[src/rtl/fifo_pkg.sv]
// Shared definitions for the FIFO write-arbitration controller slice.
//   DATASIZE / ADDRSIZE : default word width and RAM address width
//   PTRSIZE             : pointer width (one extra wrap bit over the address)
//   gnt_e               : requester index encoding used for last_grant
package fifo_pkg;

    localparam int DATASIZE = 32;
    localparam int ADDRSIZE = 5;
    localparam int PTRSIZE  = ADDRSIZE + 1;

    typedef enum logic {
        GNT0 = 1'b0,
        GNT1 = 1'b1
    } gnt_e;

endpackage

[src/rtl/fifo_wr_arb_ctrl_if.sv]
// Bundle of every non-clock signal of fifo_wr_arb_ctrl.
//   slave  : controller view (requester inputs, consumer ready, RAM read data in)
//   master : environment view (requesters, consumer and RAM model)
//
// Handshake semantics, shared by both write requesters and the read side:
// a word moves on a rising wclk edge exactly when valid and ready are both
// high in the cycle before that edge. Ready may depend combinationally on
// valid; valid may drop at any time without a transfer having happened.
interface fifo_wr_arb_ctrl_if #(
    parameter int DATASIZE = fifo_pkg::DATASIZE,
    parameter int ADDRSIZE = fifo_pkg::ADDRSIZE
);
    logic                req0_valid;
    logic [DATASIZE-1:0] req0_data;
    logic                req0_ready;
    logic                req1_valid;
    logic [DATASIZE-1:0] req1_data;
    logic                req1_ready;
    logic                rd_valid;
    logic                rd_ready;
    logic [DATASIZE-1:0] rd_data;
    logic                ram_wclken;
    logic                ram_wfull;
    logic [ADDRSIZE-1:0] ram_waddr;
    logic [DATASIZE-1:0] ram_wdata;
    logic [ADDRSIZE-1:0] ram_raddr;
    logic [DATASIZE-1:0] ram_rdata;
    logic                full;
    logic                empty;
    logic                afull;
    logic [ADDRSIZE:0]   count;

    modport slave (
        input  req0_valid, req0_data, req1_valid, req1_data, rd_ready, ram_rdata,
        output req0_ready, req1_ready, rd_valid, rd_data,
        output ram_wclken, ram_wfull, ram_waddr, ram_wdata, ram_raddr,
        output full, empty, afull, count
    );

    modport master (
        output req0_valid, req0_data, req1_valid, req1_data, rd_ready, ram_rdata,
        input  req0_ready, req1_ready, rd_valid, rd_data,
        input  ram_wclken, ram_wfull, ram_waddr, ram_wdata, ram_raddr,
        input  full, empty, afull, count
    );

endinterface

[src/rtl/fifo_wr_arb_ctrl_rr_arb2.sv]
// rr_arb2: two-way round-robin arbiter, purely combinational.
//   valid[1:0] : request from requester 1 / 0
//   block      : suppresses every grant (FIFO full or in reset)
//   last_grant : index granted most recently, loses the next tie
//   grant[1:0] : one-hot (or zero) grant
module rr_arb2
    import fifo_pkg::*;
(
    input  logic [1:0] valid,
    input  logic       block,
    input  gnt_e       last_grant,
    output logic [1:0] grant
);

    always_comb begin
        grant = 2'b00;
        if (!block) begin
            unique case (valid)
                2'b01:   grant = 2'b01;
                2'b10:   grant = 2'b10;
                2'b11:   grant = (last_grant == GNT0) ? 2'b10 : 2'b01;
                default: grant = 2'b00;
            endcase
        end
    end

endmodule

[src/rtl/fifo_wr_arb_ctrl.sv]
// fifo_wr_arb_ctrl: sequences a dual-port FIFO RAM (combinational read,
// registered write) for two round-robin write requesters and one
// first-word-fall-through consumer.
//   wclk : clock, rising edge
//   wrst : synchronous active-high reset
//   bus  : requester handshakes, read handshake, RAM port, flags and count
module fifo_wr_arb_ctrl #(
    parameter int DATASIZE = fifo_pkg::DATASIZE,
    parameter int ADDRSIZE = fifo_pkg::ADDRSIZE,
    parameter int AFULL_TH = 28
) (
    input  logic                 wclk,
    input  logic                 wrst,
    fifo_wr_arb_ctrl_if.slave    bus
);
    import fifo_pkg::*;

    localparam int PTRW = ADDRSIZE + 1;

    logic [PTRW-1:0] wptr;
    logic [PTRW-1:0] rptr;
    gnt_e            last_grant;
    logic [1:0]      grant;
    logic            empty_w;
    logic            full_w;
    logic [PTRW-1:0] count_w;
    logic            pop;

    // Flags come only from the registered pointers, so a pop in the same
    // cycle as full cannot open the write port until the next cycle.
    assign empty_w = (wptr == rptr);
    assign full_w  = (wptr[ADDRSIZE] != rptr[ADDRSIZE]) &&
                     (wptr[ADDRSIZE-1:0] == rptr[ADDRSIZE-1:0]);
    assign count_w = wptr - rptr;

    assign bus.empty = empty_w;
    assign bus.full  = full_w;
    assign bus.count = count_w;
    assign bus.afull = (count_w >= PTRW'(AFULL_TH));

    // Reset also blocks grants so no requester sees a ready that the
    // reset would immediately discard.
    rr_arb2 u_arb (
        .valid      ({bus.req1_valid, bus.req0_valid}),
        .block      (full_w | wrst),
        .last_grant (last_grant),
        .grant      (grant)
    );

    assign bus.req0_ready = grant[0];
    assign bus.req1_ready = grant[1];

    assign bus.ram_wclken = |grant;
    assign bus.ram_wfull  = full_w;
    assign bus.ram_waddr  = wptr[ADDRSIZE-1:0];
    assign bus.ram_wdata  = grant[1] ? bus.req1_data : bus.req0_data;

    assign bus.rd_valid  = !empty_w;
    assign bus.ram_raddr = rptr[ADDRSIZE-1:0];
    assign bus.rd_data   = bus.ram_rdata;

    assign pop = !empty_w && bus.rd_ready;

    always_ff @(posedge wclk) begin
        if (wrst) begin
            wptr       <= '0;
            rptr       <= '0;
            last_grant <= GNT1;
        end else begin
            if (|grant) begin
                wptr <= wptr + PTRW'(1);
            end
            if (pop) begin
                rptr <= rptr + PTRW'(1);
            end
            if (grant[0]) begin
                last_grant <= GNT0;
            end else if (grant[1]) begin
                last_grant <= GNT1;
            end
        end
    end

endmodule
[src/flat_wrapper.sv]
// flat-port wrapper written by rule: the top's interface ports become plain ports
module fifo_wr_arb_ctrl_flat import fifo_pkg::*;
#(
    parameter int DATASIZE = fifo_pkg::DATASIZE,
    parameter int ADDRSIZE = fifo_pkg::ADDRSIZE,
    parameter int AFULL_TH = 28
)
  (wclk, wrst, bus_req0_valid, bus_req0_data, bus_req1_valid, bus_req1_data, bus_rd_ready, bus_ram_rdata, bus_req0_ready, bus_req1_ready, bus_rd_valid, bus_rd_data, bus_ram_wclken, bus_ram_wfull, bus_ram_waddr, bus_ram_wdata, bus_ram_raddr, bus_full, bus_empty, bus_afull, bus_count);
  fifo_wr_arb_ctrl_if #(.DATASIZE(DATASIZE), .ADDRSIZE(ADDRSIZE)) bus_i ();
  input  logic wclk;
  input  logic wrst;
  input wire logic [$bits(bus_i.req0_valid)-1:0] bus_req0_valid;
  input wire logic [$bits(bus_i.req0_data)-1:0] bus_req0_data;
  input wire logic [$bits(bus_i.req1_valid)-1:0] bus_req1_valid;
  input wire logic [$bits(bus_i.req1_data)-1:0] bus_req1_data;
  input wire logic [$bits(bus_i.rd_ready)-1:0] bus_rd_ready;
  input wire logic [$bits(bus_i.ram_rdata)-1:0] bus_ram_rdata;
  output wire logic [$bits(bus_i.req0_ready)-1:0] bus_req0_ready;
  output wire logic [$bits(bus_i.req1_ready)-1:0] bus_req1_ready;
  output wire logic [$bits(bus_i.rd_valid)-1:0] bus_rd_valid;
  output wire logic [$bits(bus_i.rd_data)-1:0] bus_rd_data;
  output wire logic [$bits(bus_i.ram_wclken)-1:0] bus_ram_wclken;
  output wire logic [$bits(bus_i.ram_wfull)-1:0] bus_ram_wfull;
  output wire logic [$bits(bus_i.ram_waddr)-1:0] bus_ram_waddr;
  output wire logic [$bits(bus_i.ram_wdata)-1:0] bus_ram_wdata;
  output wire logic [$bits(bus_i.ram_raddr)-1:0] bus_ram_raddr;
  output wire logic [$bits(bus_i.full)-1:0] bus_full;
  output wire logic [$bits(bus_i.empty)-1:0] bus_empty;
  output wire logic [$bits(bus_i.afull)-1:0] bus_afull;
  output wire logic [$bits(bus_i.count)-1:0] bus_count;
  assign bus_i.req0_valid = bus_req0_valid;
  assign bus_i.req0_data = bus_req0_data;
  assign bus_i.req1_valid = bus_req1_valid;
  assign bus_i.req1_data = bus_req1_data;
  assign bus_i.rd_ready = bus_rd_ready;
  assign bus_i.ram_rdata = bus_ram_rdata;
  assign bus_req0_ready = bus_i.req0_ready;
  assign bus_req1_ready = bus_i.req1_ready;
  assign bus_rd_valid = bus_i.rd_valid;
  assign bus_rd_data = bus_i.rd_data;
  assign bus_ram_wclken = bus_i.ram_wclken;
  assign bus_ram_wfull = bus_i.ram_wfull;
  assign bus_ram_waddr = bus_i.ram_waddr;
  assign bus_ram_wdata = bus_i.ram_wdata;
  assign bus_ram_raddr = bus_i.ram_raddr;
  assign bus_full = bus_i.full;
  assign bus_empty = bus_i.empty;
  assign bus_afull = bus_i.afull;
  assign bus_count = bus_i.count;
  fifo_wr_arb_ctrl #(.DATASIZE(DATASIZE), .ADDRSIZE(ADDRSIZE), .AFULL_TH(AFULL_TH)) u_core (.wclk(wclk), .wrst(wrst), .bus(bus_i));
endmodule
[config.mk]
export PLATFORM = ihp-sg13g2
export DESIGN_NAME = fifo_wr_arb_ctrl_flat
export DESIGN_NICKNAME = d
export VERILOG_FILES = /design/src/rtl/fifo_pkg.sv /design/src/rtl/fifo_wr_arb_ctrl_if.sv /design/src/rtl/fifo_wr_arb_ctrl_rr_arb2.sv /design/src/rtl/fifo_wr_arb_ctrl.sv /design/src/flat_wrapper.sv
export SDC_FILE = /design/constraint.sdc
export NUM_CORES = 1
export LEC_CHECK = 0
export BUFFER_PORTS_ARGS = -buffer_cell sg13g2_buf_2
export CORE_ASPECT_RATIO = 0.75
export CORE_MARGIN = 20
export CORE_UTILIZATION = 35
export DETAILED_ROUTE_END_ITERATION = 10
export GPL_TIMING_DRIVEN = 0
export PLACE_DENSITY_LB_ADDON = 0.05
export SYNTH_ARGS = -nofsm -noshare
export SYNTH_HDL_FRONTEND = slang
export SYNTH_SLANG_ARGS = --single-unit
[constraint.sdc]
create_clock -name wclk -period 3.98 [get_ports wclk]
set_clock_uncertainty 0.1 [all_clocks]
set_input_delay 0 -clock wclk [delete_from_list [all_inputs] [get_ports wclk]]
set_output_delay 0 -clock wclk [all_outputs]
set_load 0.005 [all_outputs]
-- Word-level counts from Yosys, hierarchy flattened
Index checks and enable logic that the tools add are counted.
- add/subtract/negate cells: 3
- order comparisons: 1
- equality and inequality tests: 6
- muxes and demuxes: 6
- bitwise operators: 1
- reductions and logical operators: 5
- operators with widths (kind ; number):
    $mux 32 ; 1
    $add 6x1->6 const B ; 2
    $eq 6x6->1 ; 1
    $ge 6x5->1 const B ; 1
    $pmux 2 s3 ; 1
    $sub 6x6->6 ; 1
    $eq 5x5->1 ; 1
    $eq 2x2->1 const B ; 2
    $mux 2 ; 2
    $eq 2x1->1 const B ; 1
    $logic_and 1x1->1 ; 2
    $mux 1 ; 2
    $reduce_bool 2->1 ; 1
    $reduce_or 2->1 ; 1
    $logic_not 1->1 ; 1
    $ne 1x1->1 ; 1
    $or 1x1->1 ; 1
- bits in registers: 13
- input bits: 101
- word-level logic and storage cells: 25

-- Depth between registers and ports, before layout
Gate-level depths: netlist of run 1.
- word-level depth: 6
- mapped depth: 10
- gate-level depth less buffers: 7

-- By module
Synthesis of run 1 repeated with hierarchy kept, for this count alone.
- cell total of the unflattened synthesis: 222
- area, all modules: 2890.3 um^2
- by module, submodules not included (module ; times used ; cells an instance ; area each (um^2) ; seq. area each (um^2)):
    fifo_wr_arb_ctrl ; 1 ; 217 ; 2848.6 ; 636.9
    rr_arb2 ; 1 ; 5 ; 41.7 ; 0.0

-- Least setup slack after synthesis of run 1
OpenSTA, ideal clock, no wires.
- kind: register to output
- from: register u_core.rptr[4]
- to: output bus_ram_wdata[10]
- arrival time: 1.201 ns
- data required time: 3.880 ns
- setup slack: 2.679 ns
- cell stages (with the launch flop): 10
- cells stage by stage: dfrbpq_1 > xor2_1 > nor4_2 > nand2_2 > inv_4 > nor2_2 > nand3_1 > buf_8 > buf_16 > mux2_1
- word-level cells in the longest chain between the ends: 5
- ends and longest elaborated chain (item ; line ; RTL):
    start: declaration ; fifo_wr_arb_ctrl.sv:21 ; logic [PTRW-1:0] rptr;
    start signal: assignment ; fifo_wr_arb_ctrl.sv:74 ; rptr <= rptr + PTRW'(1);
    $eq 5x5->1 ; fifo_wr_arb_ctrl.sv:33 ; (wptr[ADDRSIZE-1:0] == rptr[ADDRSIZE-1:0]);
    $logic_and 1x1->1 ; fifo_wr_arb_ctrl.sv:32 ; assign full_w = (wptr[ADDRSIZE] != rptr[ADDRSIZE]) &&
    net bus_full ; flat_wrapper.sv:27 ; output wire logic [$bits(bus_i.full)-1:0] bus_full;
    $or 1x1->1 ; fifo_wr_arb_ctrl.sv:45 ; .block (full_w | wrst),
    $mux 2 ; fifo_wr_arb_ctrl_rr_arb2.sv:17 ; if (!block) begin
    $mux 32 ; fifo_wr_arb_ctrl.sv:56 ; assign bus.ram_wdata = grant[1] ? bus.req1_data : bus.req0_data;
    end: declaration ; flat_wrapper.sv:25 ; output wire logic [$bits(bus_i.ram_wdata)-1:0] bus_ram_wdata;
The timed path passes the listed nets, and every way through them passes these cells.

-- Worst setup path after layout of run 1
- from: register u_core.wptr[3]
- to: output bus_ram_wdata[8]
- word-level cells in the longest chain between the ends: 5
- ends and longest elaborated chain (item ; line ; RTL):
    start: declaration ; fifo_wr_arb_ctrl.sv:20 ; logic [PTRW-1:0] wptr;
    start signal: assignment ; fifo_wr_arb_ctrl.sv:71 ; wptr <= wptr + PTRW'(1);
    $eq 5x5->1 ; fifo_wr_arb_ctrl.sv:33 ;
    $logic_and 1x1->1 ; fifo_wr_arb_ctrl.sv:32 ;
    $or 1x1->1 ; fifo_wr_arb_ctrl.sv:45 ;
    $mux 2 ; fifo_wr_arb_ctrl_rr_arb2.sv:17 ;
    $mux 32 ; fifo_wr_arb_ctrl.sv:56 ;
No other way between the ends.

==> results of run 1 <==
flip-flops by register name (all words and copies together), names as in the netlist:
register	flops
u_core.last_grant	1
u_core.wptr	6
u_core.rptr	6
repair_timing:
item | CTS | global route
hold buffers | 3 | 0
setup endpoints to repair | 0 | 0
hold endpoints to repair | 9 | 0
gates resized for setup | 0 | 0
worst paths after layout:
| path | from | end | slack [ps] |
|---|---|---|---|
| setup / recovery | u_core.wptr[3]$_SDFFE_PP0P_ | bus_ram_wdata[8] | 1940 |
| hold / removal | bus_ram_rdata[7] | bus_rd_data[7] | 20 |
| setup reg to reg | u_core.wptr[3]$_SDFFE_PP0P_ | u_core.rptr[5]$_SDFFE_PP0P_ | 2520 |
| hold reg to reg | u_core.rptr[5]$_SDFFE_PP0P_ | u_core.rptr[5]$_SDFFE_PP0P_ | 280 |
through the flow:
| step | setup slack, ps | utilization (%) |
|---|---|---|
| after floorplan | 2680 | - |
| after global placement | 2420 | 58.1 |
| after detailed placement | 2160 | 58.6 |
| after CTS | 1930 | 60.0 |
| after global routing | 1810 | 60.0 |
| final | 1940 | 60.0 |
power groups by stage:
stage | clock network, mW | registers [mW] | logic [mW]
detailed placement | 0 | 0.197 | 0.200
global route | 0.0651 | 0.196 | 0.220
CTS | 0.0590 | 0.195 | 0.203
finish | 0.0582 | 0.194 | 0.199
global placement | 0 | 0.197 | 0.197
floorplan | 0 | 0.195 | 0.0993
logic make-up after synthesis:
logic type                after synthesis
AOI/OAI and AO/OA                      14
xor gates and xnor gates               23
buffers and inverters                  57
DFF                                    13
muxes                                  32
other                                   1
and+or+nand+nor                        58
worst max-delay path, delay by kind of cell, from the launching register on:
| kind | cells | cell delay, ps |
|---|---|---|
| XOR/XNOR | 1 | 190 |
| buffers and inverters | 7 | 780 |
| flip-flops | 1 | 190 |
| multiplexers | 1 | 220 |
| AND/OR/NAND/NOR | 4 | 400 |
metal layers:
layer	vias to the layer above	global-route usage [%]	routed length (um)
Metal1	979	-	-
Metal3	6	16.3	5710
Metal5	-	0	0
Metal2	729	16.8	4840
Metal4	0	0	26
placed cells by master (no fill, tap or decap), types with 5 or more instances in the layout:
| master | synthesis | routed |
|---|---|---|
| sg13g2_nand3_1 | 7 | 7 |
| sg13g2_buf_1 | 44 | 49 |
| sg13g2_tiehi | 1 | 13 |
| sg13g2_a21oi_1 | 5 | 5 |
| sg13g2_mux2_1 | 29 | 29 |
| sg13g2_nor2_1 | 16 | 16 |
| sg13g2_xnor2_1 | 10 | 10 |
| sg13g2_inv_1 | 6 | 7 |
| sg13g2_nand2_1 | 10 | 10 |
| sg13g2_buf_2 | 2 | 158 |
| sg13g2_xor2_1 | 13 | 13 |
| sg13g2_nand4_1 | 5 | 5 |
| sg13g2_dfrbpq_1 | 13 | 13 |
layout make-up:
cell class / count / area share, %
Sequential cell: 13 / 14.4
Clock buffer: 3 / 0.984
Timing Repair Buffer: 164 / 33.9
Tie cell: 13 / 2.13
Clock inverter: 1 / 0.123
Inverter: 7 / 0.984
Buffer: 50 / 11.2
Multi-Input combinational cell: 127 / 36.2
==> flow_results.xml, run 1 <==
<?xml version="1.0" encoding="UTF-8"?>
<metrics>
  <group name="yosys">
    <metric name="synthesized_area" unit="um^2">2790</metric>
    <metric name="synth-xor-area-share" unit="%">12.0</metric>
    <metric name="synth.yosys.seq_area_share" unit="%">22.9</metric>
    <metric name="yosys-top-cells-area" unit="">sg13g2_dfrbpq_1, sg13g2_mux2_1, sg13g2_buf_1</metric>
    <metric name="postSynth.topFlopCell" unit="">sg13g2_dfrbpq_1</metric>
    <metric name="synth.mux.area_fraction" unit="%">21.0</metric>
    <metric name="post_synth_most_frequent_cells" unit="">sg13g2_buf_1, sg13g2_mux2_1, sg13g2_nor2_1, sg13g2_dfrbpq_1, sg13g2_xor2_1</metric>
    <metric name="avgSynthCellArea" unit="um^2">14.1</metric>
    <metric name="synth.ff_latch_count" unit="">13</metric>
    <metric name="synth_cells" unit="">198</metric>
    <metric name="netlist-cell-type-count" unit="">33</metric>
    <metric name="synthSimpleGateAreaFrac" unit="%">19.0</metric>
    <metric name="yosysTopAreaCellShare" unit="%">22.9</metric>
    <metric name="synth_largest_area_cell" unit="">sg13g2_dfrbpq_1</metric>
    <metric name="dominant_cell_by_count_in_the_synthesized_netlist" unit="">sg13g2_buf_1</metric>
    <metric name="combinational_family_with_the_most_area_after_synthesis" unit="">multiplexers</metric>
    <metric name="synth_compound_area_share" unit="%">5.47</metric>
    <metric name="yosysWarningCount" unit="">1</metric>
  </group>
  <group name="placement">
    <metric name="numPortBuffers" unit="">156</metric>
    <metric name="placed_cells" unit="">371</metric>
    <metric name="globalplace.congestion" unit="">0.707</metric>
    <metric name="dpl-instance-area" unit="um^2">4330</metric>
    <metric name="detail_placement_hpwl" unit="um">9560</metric>
  </group>
  <group name="final_layout">
    <metric name="layout.cells.non_filler" unit="">378</metric>
    <metric name="nets" unit="">480</metric>
    <metric name="number_of_filler_instances_in_the_final_layout" unit="">413</metric>
    <metric name="synthToLayoutAreaGrowth" unit="%">58.7</metric>
    <metric name="final_design_area_no_fill" unit="um^2">4420</metric>
    <metric name="final_layout_size_suffix_gt1_share" unit="%">46.3</metric>
    <metric name="multi_input_comb_area" unit="um^2">1600</metric>
    <metric name="layout.area.seq" unit="um^2">637</metric>
    <metric name="antenna_cells_inserted" unit="">0</metric>
  </group>
  <group name="cts">
    <metric name="cts.path.max_buffers" unit="">2</metric>
    <metric name="cts.repair_timing.setup_buffer_count" unit="">0</metric>
    <metric name="cts.sink_count" unit="">13</metric>
    <metric name="tritoncts" unit="">built</metric>
    <metric name="clock_buffer_count_from_cts" unit="">3</metric>
    <metric name="clock_latency" unit="ps">180</metric>
    <metric name="ctsRootBufferMaster" unit="">sg13g2_buf_4</metric>
    <metric name="reg_clk_slew_reported_paths" unit="ps">50</metric>
    <metric name="htreeDepth" unit="">1</metric>
  </group>
  <group name="setup_path">
    <metric name="cp_cell_sequence" unit="">buf_2, buf_1, xor2_1, nor4_2, nand2_2, inv_4, nor2_2, nand3_1, buf_8, buf_16, buf_1, mux2_1, buf_2</metric>
    <metric name="crit_required" unit="ps">3880</metric>
    <metric name="critPathLaunchType" unit="">register</metric>
    <metric name="cp_max_fo" unit="">8</metric>
    <metric name="worst_setup_path_end_kind" unit="">output pin</metric>
    <metric name="worst-r2r-cell-count" unit="">8</metric>
    <metric name="cpPeakStageDelay" unit="ps">220</metric>
    <metric name="crit_path_top_delay_cell" unit="">sg13g2_mux2_1</metric>
    <metric name="critical_path_class" unit="">register to output pin</metric>
    <metric name="timing.critical_path.arrival" unit="ps">1940</metric>
  </group>
  <group name="die">
    <metric name="num_io_pins" unit="">189</metric>
    <metric name="floorplan.tapcells" unit="">0</metric>
    <metric name="initial_core_util" unit="%">37.8</metric>
    <metric name="die_width" unit="um">143</metric>
    <metric name="fp-row-count" unit="">19</metric>
    <metric name="floorplan.core_area" unit="um^2">7380</metric>
    <metric name="die_height" unit="um">117</metric>
    <metric name="die_area" unit="um^2">16800</metric>
  </group>
  <group name="detailed_routing">
    <metric name="post_drt_via_cell_ratio" unit="">4.53</metric>
    <metric name="num_vias" unit="">1714</metric>
    <metric name="dr.pass1.iters" unit="">4</metric>
    <metric name="route.detailed.wl_per_inst" unit="um">28.0</metric>
    <metric name="ant_nets" unit="">0</metric>
    <metric name="total_wirelength" unit="um">10600</metric>
    <metric name="drt_iter0_markers" unit="">43</metric>
    <metric name="drcViolationCount" unit="">0</metric>
  </group>
  <group name="pwr">
    <metric name="total_switching_power" unit="mW">0.119</metric>
    <metric name="clockPowerShare" unit="%">12.9</metric>
    <metric name="leakagePower" unit="nW">218</metric>
    <metric name="sequential_group_share_of_total_power" unit="%">43.0</metric>
    <metric name="cell_internal_pwr" unit="mW">0.332</metric>
    <metric name="pwr-share-comb" unit="%">44.1</metric>
    <metric name="ir_drop" unit="uV">601</metric>
    <metric name="power-per-cell-area" unit="nW/um^2">102</metric>
    <metric name="switching_share" unit="%">26.4</metric>
    <metric name="p_total" unit="mW">0.452</metric>
  </group>
  <group name="sta">
    <metric name="post-route-min-period" unit="ps">2040</metric>
    <metric name="number_of_max_fanout_violations_in_the_final_report" unit="">0</metric>
    <metric name="setup-violations-final" unit="">0</metric>
    <metric name="unrepaired_setup_endpoints_after_global_routing" unit="">false</metric>
    <metric name="finalHoldWorstSlack" unit="ps">16.5</metric>
    <metric name="finalHoldViolations" unit="">0</metric>
    <metric name="slew-limit-headroom" unit="%">86.7</metric>
    <metric name="worst-slew-pin-transition" unit="ps">334</metric>
    <metric name="fin_tns_setup" unit="ps">0</metric>
    <metric name="achievable_frequency" unit="GHz">0.489</metric>
    <metric name="final_min_period_over_clock_period" unit="%">51.3</metric>
    <metric name="slew_viol_final" unit="">0</metric>
  </group>
  <group name="global_route">
    <metric name="number_of_global_route_vias_before_repair" unit="">1923</metric>
    <metric name="wire_length_of_the_first_global_routing_pass" unit="um">14900</metric>
    <metric name="pin_count_of_the_biggest_net_entering_global_routing" unit="">9</metric>
    <metric name="global_route.overflow_total" unit="">0</metric>
    <metric name="grt.total_usage" unit="%">8.28</metric>
    <metric name="number_of_antenna_violations_at_the_first_check_in_global_routing" unit="">0</metric>
  </group>
  <group name="flow_run">
    <metric name="maxCapViolations" unit="">0</metric>
  </group>
  <group name="hold_path">
    <metric name="cells_on_worst_hold_path" unit="">2</metric>
    <metric name="min-delay-path-class" unit="">input port to output pin</metric>
  </group>
  <group name="run_status">
    <metric name="run_status" unit="">completed</metric>
  </group>
</metrics>
Power figures use the tool's default switching activity.
==> inputs of run 2 (changes only) <==
Clock period 3.98 ns to 1.9 ns, I/O delays scaled along.
==> flow_results.xml, run 2 (synthesis gave the netlist of run 1 again) <==
<?xml version="1.0" encoding="UTF-8"?>
<metrics>
  <group name="final_layout">
    <metric name="layout.cells.most_common" unit="">sg13g2_buf_2</metric>
    <metric name="number_of_filler_instances_in_the_final_layout" unit="">411</metric>
    <metric name="final_layout_size_suffix_gt1_share" unit="%">46.7</metric>
    <metric name="antenna_cells_inserted" unit="">0</metric>
    <metric name="multi_input_comb_area" unit="um^2">1600</metric>
    <metric name="layout.area.seq" unit="um^2">637</metric>
    <metric name="largestRegisters" unit="">u_core.rptr (6), u_core.wptr (6), u_core.last_grant (1)</metric>
    <metric name="commonest_cells_after_routing_fill_and_taps_aside" unit="">sg13g2_buf_2, sg13g2_buf_1, sg13g2_mux2_1</metric>
    <metric name="synthToLayoutAreaGrowth" unit="%">60.3</metric>
    <metric name="nets" unit="">485</metric>
  </group>
  <group name="pwr">
    <metric name="power-per-cell-area" unit="nW/um^2">212</metric>
    <metric name="pwr-share-comb" unit="%">44.2</metric>
    <metric name="total_switching_power" unit="mW">0.250</metric>
    <metric name="leakagePower" unit="nW">215</metric>
    <metric name="sequential_group_share_of_total_power" unit="%">43.0</metric>
    <metric name="ir_drop" unit="uV">3450</metric>
    <metric name="switching_share" unit="%">26.4</metric>
    <metric name="cell_internal_pwr" unit="mW">0.697</metric>
    <metric name="p_total" unit="mW">0.947</metric>
    <metric name="clockPowerShare" unit="%">12.8</metric>
  </group>
  <group name="global_route">
    <metric name="grt.total_usage" unit="%">8.34</metric>
    <metric name="number_of_antenna_violations_at_the_first_check_in_global_routing" unit="">0</metric>
    <metric name="number_of_global_route_vias_before_repair" unit="">1935</metric>
    <metric name="pin_count_of_the_biggest_net_entering_global_routing" unit="">9</metric>
    <metric name="global_route.overflow_total" unit="">0</metric>
    <metric name="wire_length_of_the_first_global_routing_pass" unit="um">15000</metric>
  </group>
  <group name="sta">
    <metric name="post-route-min-period" unit="ps">1780</metric>
    <metric name="finalHoldViolations" unit="">0</metric>
    <metric name="achievable_frequency" unit="GHz">0.561</metric>
    <metric name="slew_viol_final" unit="">0</metric>
    <metric name="fin_tns_setup" unit="ps">0</metric>
    <metric name="final_min_period_over_clock_period" unit="%">93.8</metric>
    <metric name="finalHoldWorstSlack" unit="ps">16.5</metric>
    <metric name="slew-limit-headroom" unit="%">91.1</metric>
    <metric name="number_of_max_fanout_violations_in_the_final_report" unit="">0</metric>
    <metric name="setup-violations-final" unit="">0</metric>
    <metric name="worst-slew-pin-transition" unit="ps">222</metric>
    <metric name="unrepaired_setup_endpoints_after_global_routing" unit="">false</metric>
  </group>
  <group name="detailed_routing">
    <metric name="route.detailed.wl_per_inst" unit="um">27.9</metric>
    <metric name="post_drt_via_cell_ratio" unit="">4.53</metric>
    <metric name="drcViolationCount" unit="">0</metric>
    <metric name="drt_iter0_markers" unit="">53</metric>
    <metric name="total_wirelength" unit="um">10700</metric>
    <metric name="ant_nets" unit="">0</metric>
    <metric name="num_vias" unit="">1734</metric>
    <metric name="dr.pass1.iters" unit="">4</metric>
  </group>
  <group name="setup_path">
    <metric name="regToRegSetupSlack" unit="ps">440</metric>
    <metric name="critPathLaunchType" unit="">register</metric>
    <metric name="cp_max_fo" unit="">8</metric>
    <metric name="timing.critical_path.arrival" unit="ps">1680</metric>
    <metric name="crit_required" unit="ps">1800</metric>
    <metric name="worst_setup_path_end_kind" unit="">output pin</metric>
    <metric name="critical_path_class" unit="">register to output pin</metric>
  </group>
  <group name="die">
    <metric name="initial_core_util" unit="%">37.8</metric>
    <metric name="floorplan.tapcells" unit="">0</metric>
    <metric name="die_width" unit="um">143</metric>
    <metric name="num_io_pins" unit="">189</metric>
    <metric name="floorplan.core_area" unit="um^2">7380</metric>
    <metric name="die_area" unit="um^2">16800</metric>
    <metric name="die_height" unit="um">117</metric>
    <metric name="fp-row-count" unit="">19</metric>
  </group>
  <group name="cts">
    <metric name="clock_buffer_count_from_cts" unit="">3</metric>
    <metric name="htreeDepth" unit="">1</metric>
    <metric name="cts.sink_count" unit="">13</metric>
    <metric name="tritoncts" unit="">built</metric>
    <metric name="ctsRootBufferMaster" unit="">sg13g2_buf_4</metric>
    <metric name="cts.path.max_buffers" unit="">2</metric>
    <metric name="reg_clk_slew_reported_paths" unit="ps">50</metric>
    <metric name="clock_latency" unit="ps">180</metric>
  </group>
  <group name="placement">
    <metric name="detail_placement_hpwl" unit="um">9560</metric>
    <metric name="globalplace.congestion" unit="">0.707</metric>
    <metric name="numPortBuffers" unit="">156</metric>
  </group>
  <group name="hold_path">
    <metric name="min-delay-path-class" unit="">input port to output pin</metric>
  </group>
  <group name="flow_run">
    <metric name="maxCapViolations" unit="">0</metric>
  </group>
  <group name="run_status">
    <metric name="run_status" unit="">completed</metric>
  </group>
</metrics>
[run 2: power by group through the flow]
stage,combinational [mW],clock [mW],sequential [mW]
floorplan,0.208,0,0.408
global placement,0.413,0,0.413
detailed placement,0.420,0,0.413
CTS,0.426,0.124,0.408
global route,0.462,0.136,0.410
finish,0.419,0.121,0.407
[run 2: metrics by stage]
step / utilization (%) / std cells / worst slack [ps] / area [um^2]
after floorplan: - / 210 / 599 / 2870
after global placement: 58.1 / 366 / 337 / 4290
after detailed placement: 58.6 / 371 / 81.2 / 4330
after CTS: 60.2 / 380 / 7.44 / 4440
after global routing: 60.6 / 383 / 17.0 / 4470
final: 60.6 / 383 / 118 / 4470
[run 2: area by class of cell]
type                            instances  share of cell area [%]
Clock buffer                            3                   0.975
Tie cell                               13                    2.11
Sequential cell                        13                    14.3
Timing Repair Buffer                  169                    34.6
Clock inverter                          1                   0.122
Buffer                                 50                    11.1
Multi-Input combinational cell        127                    35.9
Inverter                                7                   0.975
[run 2: timing repair]
item,CTS,global route
endpoints found under the setup margin,23,23
hold endpoints to repair,9,0
hold buffers,3,0
setup buffers,2,3
cloned,0,0
pin swaps,2,2
gates resized for setup,3,1
[run 2: final timing paths]
path / from / end / cells past startpoint
worst max-delay path: u_core.wptr[3]$_SDFFE_PP0P_ / bus_ram_wdata[21] / 13
worst min-delay path: bus_ram_rdata[7] / bus_rd_data[7] / 2
worst max register to register: u_core.wptr[3]$_SDFFE_PP0P_ / u_core.rptr[5]$_SDFFE_PP0P_ / 9
worst min register to register: u_core.rptr[5]$_SDFFE_PP0P_ / u_core.rptr[5]$_SDFFE_PP0P_ / 2
[run 2: routing by layer]
metal | up-vias | routed length, um | GRT usage, %
Metal5 | - | 0 | 0
Metal4 | 0 | 18 | 0
Metal3 | 2 | 5740 | 16.3
Metal2 | 743 | 4930 | 17.0
Metal1 | 989 | - | -
[run 2: worst max-delay path, stage by stage (launching register included)]
cell             delay, ps
sg13g2_dfrbpq_1        180
sg13g2_buf_2            80
sg13g2_buf_2           120
sg13g2_xor2_1          130
sg13g2_nor4_2          120
sg13g2_nand2_2         130
sg13g2_inv_4            60
sg13g2_nor2_2           40
sg13g2_nand3_1          60
sg13g2_buf_8           110
sg13g2_buf_16           80
sg13g2_buf_2           140
sg13g2_mux2_1          190
sg13g2_buf_2            80
